==> config.mk <==
export PLATFORM = asap7
export DESIGN_NAME = game_state_ctrl_flat
export DESIGN_NICKNAME = d
export VERILOG_FILES = /design/src/rtl/game_pkg.sv /design/src/rtl/game_state_ctrl_if.sv /design/src/rtl/bcd_counter3.sv /design/src/rtl/game_state_ctrl.sv /design/src/flat_wrapper.sv
export SDC_FILE = /design/constraint.sdc
export NUM_CORES = 1
export LEC_CHECK = 0
export BUFFER_PORTS_ARGS = -buffer_cell BUFx2_ASAP7_75t_R
export CAP_MARGIN = 5
export CORE_MARGIN = 1
export CORE_UTILIZATION = 47
export CORNER = BC
export DETAILED_ROUTE_END_ITERATION = 7
export GPL_ROUTABILITY_DRIVEN = 0
export HOLD_SLACK_MARGIN = 6.0
export PLACE_DENSITY = 0.77
export SYNTH_ARGS = -nofsm -noshare
export SYNTH_HDL_FRONTEND = slang
export SYNTH_SLANG_ARGS = --single-unit
==> constraint.sdc <==
# times in ps, capacitances in fF
create_clock -name clk -period 315 [get_ports clk]
set_clock_uncertainty 15 [all_clocks]
set_input_delay 47.25 -clock clk [delete_from_list [all_inputs] [get_ports clk]]
set_output_delay 47.25 -clock clk [all_outputs]
set_load 1 [all_outputs]
==> src/rtl/game_pkg.sv <==
// Shared game constants and state encoding for the supervisor, bird and pipe blocks.
// Optional high-score tracking is controlled by GAME_HIGH_SCORE_EN.
package game_pkg;
  localparam logic [1:0] ST_IDLE = 2'd0;
  localparam logic [1:0] ST_PLAY = 2'd1;
  localparam logic [1:0] ST_DEAD = 2'd2;
  localparam logic [1:0] ST_OVER = 2'd3;

  localparam int GROUND_Y    = 668;
  localparam int BIRD_W      = 34;
  localparam int BIRD_H      = 35;
  localparam int PIPE_W      = 80;
  localparam int GAP_H       = 200;
  localparam int DEAD_FRAMES = 60;

  typedef enum logic [1:0] {
    S_IDLE = ST_IDLE,
    S_PLAY = ST_PLAY,
    S_DEAD = ST_DEAD,
    S_OVER = ST_OVER
  } state_e;

  // Digit-wise compare, most significant digit decides first.
  function automatic logic bcd_gt(input logic [11:0] a, input logic [11:0] b);
    logic res;
    logic done;
    res  = 1'b0;
    done = 1'b0;
    for (int i = 2; i >= 0; i--) begin
      if (!done && (a[i*4 +: 4] != b[i*4 +: 4])) begin
        res  = (a[i*4 +: 4] > b[i*4 +: 4]);
        done = 1'b1;
      end
    end
    return res;
  endfunction
endpackage

==> src/rtl/game_state_ctrl_if.sv <==
// Bird/pipe inputs and game status outputs of the game supervisor.
// GAME_HIGH_SCORE_EN adds the best_bcd signal.
interface game_state_ctrl_if;
  logic        frame_tick;
  logic        key_start;
  logic [11:0] bird_x;
  logic [11:0] bird_y;
  logic [11:0] pipe_x;
  logic [11:0] pipe_gap_y;
  logic        game_active;
  logic        game_over;
  logic [1:0]  state;
  logic        collide;
  logic [11:0] score_bcd;
`ifdef GAME_HIGH_SCORE_EN
  logic [11:0] best_bcd;
`endif

  modport master (
    output frame_tick, key_start, bird_x, bird_y, pipe_x, pipe_gap_y,
    input  game_active, game_over, state, collide, score_bcd
`ifdef GAME_HIGH_SCORE_EN
    , input best_bcd
`endif
  );

  modport slave (
    input  frame_tick, key_start, bird_x, bird_y, pipe_x, pipe_gap_y,
    output game_active, game_over, state, collide, score_bcd
`ifdef GAME_HIGH_SCORE_EN
    , output best_bcd
`endif
  );
endinterface

==> src/rtl/bcd_counter3.sv <==
// Three-digit BCD counter with synchronous clear and increment, saturating at 999.
module bcd_counter3 (
  input  logic        clk,
  input  logic        rst,
  input  logic        clr,
  input  logic        inc,
  output logic [11:0] q
);
  logic [11:0] q_nx;

  always_comb begin
    q_nx = q;
    if (q != 12'h999) begin
      if (q[3:0] != 4'd9) begin
        q_nx[3:0] = q[3:0] + 4'd1;
      end else begin
        q_nx[3:0] = 4'd0;
        if (q[7:4] != 4'd9) begin
          q_nx[7:4] = q[7:4] + 4'd1;
        end else begin
          q_nx[7:4]  = 4'd0;
          q_nx[11:8] = q[11:8] + 4'd1;
        end
      end
    end
  end

  always_ff @(posedge clk or posedge rst) begin
    if (rst)      q <= '0;
    else if (clr) q <= '0;
    else if (inc) q <= q_nx;
  end
endmodule

==> src/rtl/game_state_ctrl.sv <==
// Game supervisor: per-frame collision checks, BCD score and IDLE/PLAY/DEAD/OVER sequencing.
// Define GAME_HIGH_SCORE_EN to add best_bcd tracking.
module game_state_ctrl
  import game_pkg::*;
(
  input logic              clk,
  input logic              rst,
  game_state_ctrl_if.slave gif
);
  logic key_s1, key_s2, key_s3, key_edge;

  always_ff @(posedge clk or posedge rst) begin
    if (rst) begin
      key_s1 <= 1'b0;
      key_s2 <= 1'b0;
      key_s3 <= 1'b0;
    end else begin
      key_s1 <= gif.key_start;
      key_s2 <= key_s1;
      key_s3 <= key_s2;
    end
  end

  assign key_edge = key_s2 & ~key_s3;

  // All geometry sums carried in 13 bits so none of them can wrap.
  logic [12:0] bird_l, bird_r, bird_t, bird_b, pipe_l, pipe_r, gap_t, gap_b;
  logic        hit_ground, hit_ceil, hit_pipe, hit, cleared;

  assign bird_l = {1'b0, gif.bird_x};
  assign bird_r = bird_l + 13'(BIRD_W);
  assign bird_t = {1'b0, gif.bird_y};
  assign bird_b = bird_t + 13'(BIRD_H);
  assign pipe_l = {1'b0, gif.pipe_x};
  assign pipe_r = pipe_l + 13'(PIPE_W);
  assign gap_t  = {1'b0, gif.pipe_gap_y};
  assign gap_b  = gap_t + 13'(GAP_H);

  assign hit_ground = (bird_b >= 13'(GROUND_Y));
  assign hit_ceil   = (gif.bird_y == 12'd0);
  assign hit_pipe   = (bird_r > pipe_l) && (bird_l < pipe_r) &&
                      ((bird_t < gap_t) || (bird_b > gap_b));
  assign hit        = hit_ground | hit_ceil | hit_pipe;
  assign cleared    = (pipe_r < bird_l);

  state_e      state_q, state_d;
  logic [5:0]  dead_q, dead_d;
  logic        passed_q, passed_d;
  logic        score_clr, score_inc, collide_d;
  logic        active_q, over_q, collide_q;
  logic [11:0] score;

  always_comb begin
    state_d   = state_q;
    dead_d    = dead_q;
    passed_d  = passed_q;
    score_clr = 1'b0;
    score_inc = 1'b0;
    collide_d = 1'b0;
    case (state_q)
      S_IDLE: if (key_edge) begin
        state_d   = S_PLAY;
        score_clr = 1'b1;
        passed_d  = 1'b0;
      end
      S_PLAY: if (gif.frame_tick) begin
        if (hit) begin
          state_d   = S_DEAD;
          collide_d = 1'b1;
          dead_d    = '0;
        end else if (cleared) begin
          if (!passed_q) begin
            score_inc = 1'b1;
            passed_d  = 1'b1;
          end
        end else begin
          passed_d = 1'b0;
        end
      end
      S_DEAD: if (gif.frame_tick) begin
        if (dead_q == 6'(DEAD_FRAMES - 1)) begin
          state_d = S_OVER;
          dead_d  = '0;
        end else begin
          dead_d = dead_q + 6'd1;
        end
      end
      S_OVER: if (key_edge) state_d = S_IDLE;
      default: state_d = S_IDLE;
    endcase
  end

  always_ff @(posedge clk or posedge rst) begin
    if (rst) begin
      state_q   <= S_IDLE;
      dead_q    <= '0;
      passed_q  <= 1'b0;
      active_q  <= 1'b0;
      over_q    <= 1'b0;
      collide_q <= 1'b0;
    end else begin
      state_q   <= state_d;
      dead_q    <= dead_d;
      passed_q  <= passed_d;
      active_q  <= (state_d == S_PLAY);
      over_q    <= (state_d == S_OVER);
      collide_q <= collide_d;
    end
  end

  bcd_counter3 u_score (
    .clk (clk),
    .rst (rst),
    .clr (score_clr),
    .inc (score_inc),
    .q   (score)
  );

  assign gif.state       = state_q;
  assign gif.game_active = active_q;
  assign gif.game_over   = over_q;
  assign gif.collide     = collide_q;
  assign gif.score_bcd   = score;

`ifdef GAME_HIGH_SCORE_EN
  logic [11:0] best_q;

  // Score is frozen in DEAD, so the value at OVER entry is the final score.
  always_ff @(posedge clk or posedge rst) begin
    if (rst) best_q <= '0;
    else if (state_q == S_DEAD && state_d == S_OVER && bcd_gt(score, best_q))
      best_q <= score;
  end

  assign gif.best_bcd = best_q;
`endif
endmodule

==> src/flat_wrapper.sv <==
// flat-port wrapper written by rule: the top's interface ports become plain ports
module game_state_ctrl_flat import game_pkg::*;
  (clk, rst, gif_frame_tick, gif_key_start, gif_bird_x, gif_bird_y, gif_pipe_x, gif_pipe_gap_y, gif_game_active, gif_game_over, gif_state, gif_collide, gif_score_bcd);
  game_state_ctrl_if gif_i ();
  input logic clk;
  input logic rst;
  input wire logic [$bits(gif_i.frame_tick)-1:0] gif_frame_tick;
  input wire logic [$bits(gif_i.key_start)-1:0] gif_key_start;
  input wire logic [$bits(gif_i.bird_x)-1:0] gif_bird_x;
  input wire logic [$bits(gif_i.bird_y)-1:0] gif_bird_y;
  input wire logic [$bits(gif_i.pipe_x)-1:0] gif_pipe_x;
  input wire logic [$bits(gif_i.pipe_gap_y)-1:0] gif_pipe_gap_y;
  output wire logic [$bits(gif_i.game_active)-1:0] gif_game_active;
  output wire logic [$bits(gif_i.game_over)-1:0] gif_game_over;
  output wire logic [$bits(gif_i.state)-1:0] gif_state;
  output wire logic [$bits(gif_i.collide)-1:0] gif_collide;
  output wire logic [$bits(gif_i.score_bcd)-1:0] gif_score_bcd;
  assign gif_i.frame_tick = gif_frame_tick;
  assign gif_i.key_start = gif_key_start;
  assign gif_i.bird_x = gif_bird_x;
  assign gif_i.bird_y = gif_bird_y;
  assign gif_i.pipe_x = gif_pipe_x;
  assign gif_i.pipe_gap_y = gif_pipe_gap_y;
  assign gif_game_active = gif_i.game_active;
  assign gif_game_over = gif_i.game_over;
  assign gif_state = gif_i.state;
  assign gif_collide = gif_i.collide;
  assign gif_score_bcd = gif_i.score_bcd;
  game_state_ctrl u_core (.clk(clk), .rst(rst), .gif(gif_i));
endmodule
==> out/qor.txt <==
============================================================================
Outcome                                                         finished clean
Number of buffers created by CTS                                           3
Fraction of registers with async set or reset after synthesis           100%
Worst-case headroom to the max-slew limit                              48.4%
Horizontal extent of the die                                         13.5 um
Max-slew violation total from the final report                             0
Top fanout value on the critical path                                      8
Global-route wire length before repair                               2310 um
Post-Syn Instances                                                       531
Max Buffers Root-to-Sink                                                   2
Final routed wire length divided by cell count                       1.74 um
Fin cells                                                                782
Share of cells above drive strength 1                                  47.1%
Diode count                                                                0
Wire length on M4                                                     118 um
Leading register cell type out of synthesis                     DFFASRHQNx1_ASAP7_75t_R
Unrepaired setup endpoints after global routing                        false
Top cell type's share of synthesized area                              16.4%
Unique masters post-synth                                                 50
Number of vias after detailed routing                                   5539
End-of-flow core utilization                                           60.4%
Clock network fraction of total power                                  13.3%
Number of rows created at floorplan                                       42
Post-layout power                                                     629 uW
Number of filler cells placed in the layout                              692
GRT Overall Usage                                                      9.29%
Dominant cell by count in the synthesized netlist               INVx1_ASAP7_75t_R
Post-CTS setup-driven buffer insertion count                               0
Maximum number of pins on one net before global-route repair              28
Max-capacitance violation count                                            0
Largest delay share family, worst path                          compound AO/OA/AOI/OAI gates
Cell type with the highest aggregate area in the netlist        DFFASRHQNx1_ASAP7_75t_R
Vertical die dimension                                               13.5 um
Number of instances resized during post-cts repair                         0
Maximum clock frequency                                             3260 MHz
Final min period                                                      307 ps
CTS tree                                                                done
Placed instance count                                                    776
Count of buffers from port buffering                                      68
Seq/Total Area, Yosys                                                  16.4%
Core region area                                                     130 um2
Kind of end point of the critical path                             flip-flop
TNS Setup                                                               0 ps
Flip-flop and latch count after synthesis                                 27
Ys Warns                                                                   1
Root buf cell                                                   BUFx4_ASAP7_75t_R
Final Hold Slack                                                     7.54 ps
Slowest-stage cell, CP                                          OA21x2_ASAP7_75t_R
Class of the most critical hold timing path                     primary input to flip-flop
Max H-tree Level                                                           1
Number of global-route vias before repair                               5405
Post-detailed-placement cell area                                   78.1 um2
Buffers and inverters on the worst path                                    2
Post-synthesis average cell area                                   0.118 um2
Routed length on M3                                                   731 um
Cell types occupying the most area after synthesis              DFFASRHQNx1_ASAP7_75t_R (16%), XNOR2x2_ASAP7_75t_R (6.9%), AO21x1_ASAP7_75t_R (5.3%)
Total grt overflow                                                         0
Final routed wirelength across all metal layers                      1360 um
Type of the worst setup path                                    primary input to flip-flop
Antenna violation net count after detailed routing                         0
Clock latency on the worst-skew pair                                   41 ps
Pwr Density                                                      7990 nW/um2
Effective utilization at floorplan                                     47.9%
Cells along the critical path                                   BUFx2, OA21x2, AO21x1, AO21x1, AO22x1, OR3x1, AO221x1, AO211x2, AO21x2, BUFx6f, NAND2x2, OR3x1, AND4x1
Number of endpoints failing setup at the final stage                       0
Count of nets after finishing                                            751
Signal arrival time at the worst endpoint                             320 ps
Top Ports                                                                 69
Final hold violation count                                                 0
Peak supply drop                                                     3.26 mV
Overall die area                                                     183 um2
TritonCTS sink count                                                      27
CP Launch Type                                                  primary input
Period utilization                                                     97.4%
Design internal power                                                 376 uW
Avg Vias per Cell                                                       7.08
DRT iter0 DRCs                                                           156
Pre-Repair DR Iteration Count                                              3
Total non-filler cell area in the finished layout                   78.8 um2
CP peak stage delay                                                    28 ps
Leakage power figure                                                 48.9 nW
Remaining DRCs                                                             0
Worst setup margin                                                   8.21 ps
Synthesis-to-layout area growth                                        26.0%
Slew at the pin closest to its max-slew limit                         165 ps
Switching power as a share of total power                              40.2%
Worst setup slack after placement                                   -32.8 ps
CTS clk-pin slew, worst paths                                          21 ps
Sw Pwr                                                                253 uW
M2 layer wirelength in the final routing                              482 um
Syn Std Cell Area                                                   62.5 um2
Top cells by count, synth                                       INVx1_ASAP7_75t_R (69), AO21x1_ASAP7_75t_R (38), NAND2x1_ASAP7_75t_R (34), OR3x1_ASAP7_75t_R (34)
Gate power share                                                       63.5%
Detailed-placement wirelength estimate                               1170 um
Share of power burned in registers                                     23.2%
Worst endpoint required time                                          328 ps
============================================================================
-- registers in the layout, summed over array words and instances, names as in the netlist --
signal                  flops
u_core.dead_q               6
u_core.u_score.q           12
u_core.gif.game_over        1
u_core.key_s1               1
u_core.key_s2               1
u_core.gif.collide          1
u_core.key_s3               1
u_core.gif.game_active      1
u_core.passed_q             1
u_core.gif.state            2
-- layout by cell type (no fill, tap or decap), drive strengths merged, types with 10 or more instances in the layout --
master       n
AND2        27
AND3        25
AND4        24
AND5        10
AO21        40
BUF        169
DFFASRHQN   27
INV         71
NAND2       35
NOR2        14
OA21        24
OA211       16
OAI21       10
OR2         15
OR3         35
OR4         12
TIEHI       27
XNOR2       29
XOR2        10
-- path summary, 6_finish.rpt --
kind                       depth (start not counted)                  end                 from  slack [ps]
max in group asynchronous                          2     u_core.dead_q[0]                  rst         230
min                                                2      u_core.passed_q       gif_frame_tick           8
max                                               13     u_core.dead_q[5]        gif_bird_y[1]           8
max reg2reg                                        8  u_core.u_score.q[8]  u_core.u_score.q[1]          38
min reg2reg                                        1        u_core.key_s2        u_core.key_s1          18
min in group asynchronous                          2  u_core.u_score.q[6]                  rst          31
-- power by group through the flow --
stage	combinational (mW)	clock, mW	sequential (mW)
4_1_cts	0.399	0.0846	0.146
3_5_place_dp	0.398	0	0.148
6_report	0.400	0.0839	0.146
5_1_grt	0.415	0.0880	0.148
2_1_floorplan	0.306	0	0.142
3_3_place_gp	0.392	0	0.148
-- timing repair --
item,in CTS,in global routing
endpoints found under the setup margin,0,0
hold buffers,2,0
hold endpoints to repair,1,0
-- final cells by class --
cell class | count | area, um2 | area share (%)
Tap cell | 84 | 2.45 | 3.11
Multi-Input combinational cell | 404 | 47.2 | 60.0
Tie cell | 27 | 1.18 | 1.50
Clock buffer | 4 | 0.539 | 0.685
Sequential cell | 27 | 10.2 | 13.0
Inverter | 71 | 3.13 | 3.98
Timing Repair Buffer | 165 | 14.0 | 17.8
-- layer usage --
metal,GRT usage [%],vias up,share of wire [%]
M2,20.1,2976,35
M3,21.4,303,54
M1,-,2223,-
M5,1.50,0,2.1
M4,1.37,37,8.7
M7,0,-,0
M6,0,0,0
-- cells by family (layout without fill, tap and decap cells) --
family,count (synthesis),after routing,share of synthesized area (%)
adder cells (fa/ha/maj),6,6,1.26
other,1,27,0.0700
AND/OR/NAND/NOR,211,211,33.9
buffers and inverters,99,240,8.79
XOR/XNOR,39,39,10.1
flip-flops,27,27,16.4
AO/OA/AOI/OAI,148,148,29.5
(Power assumes the default switching activity.)
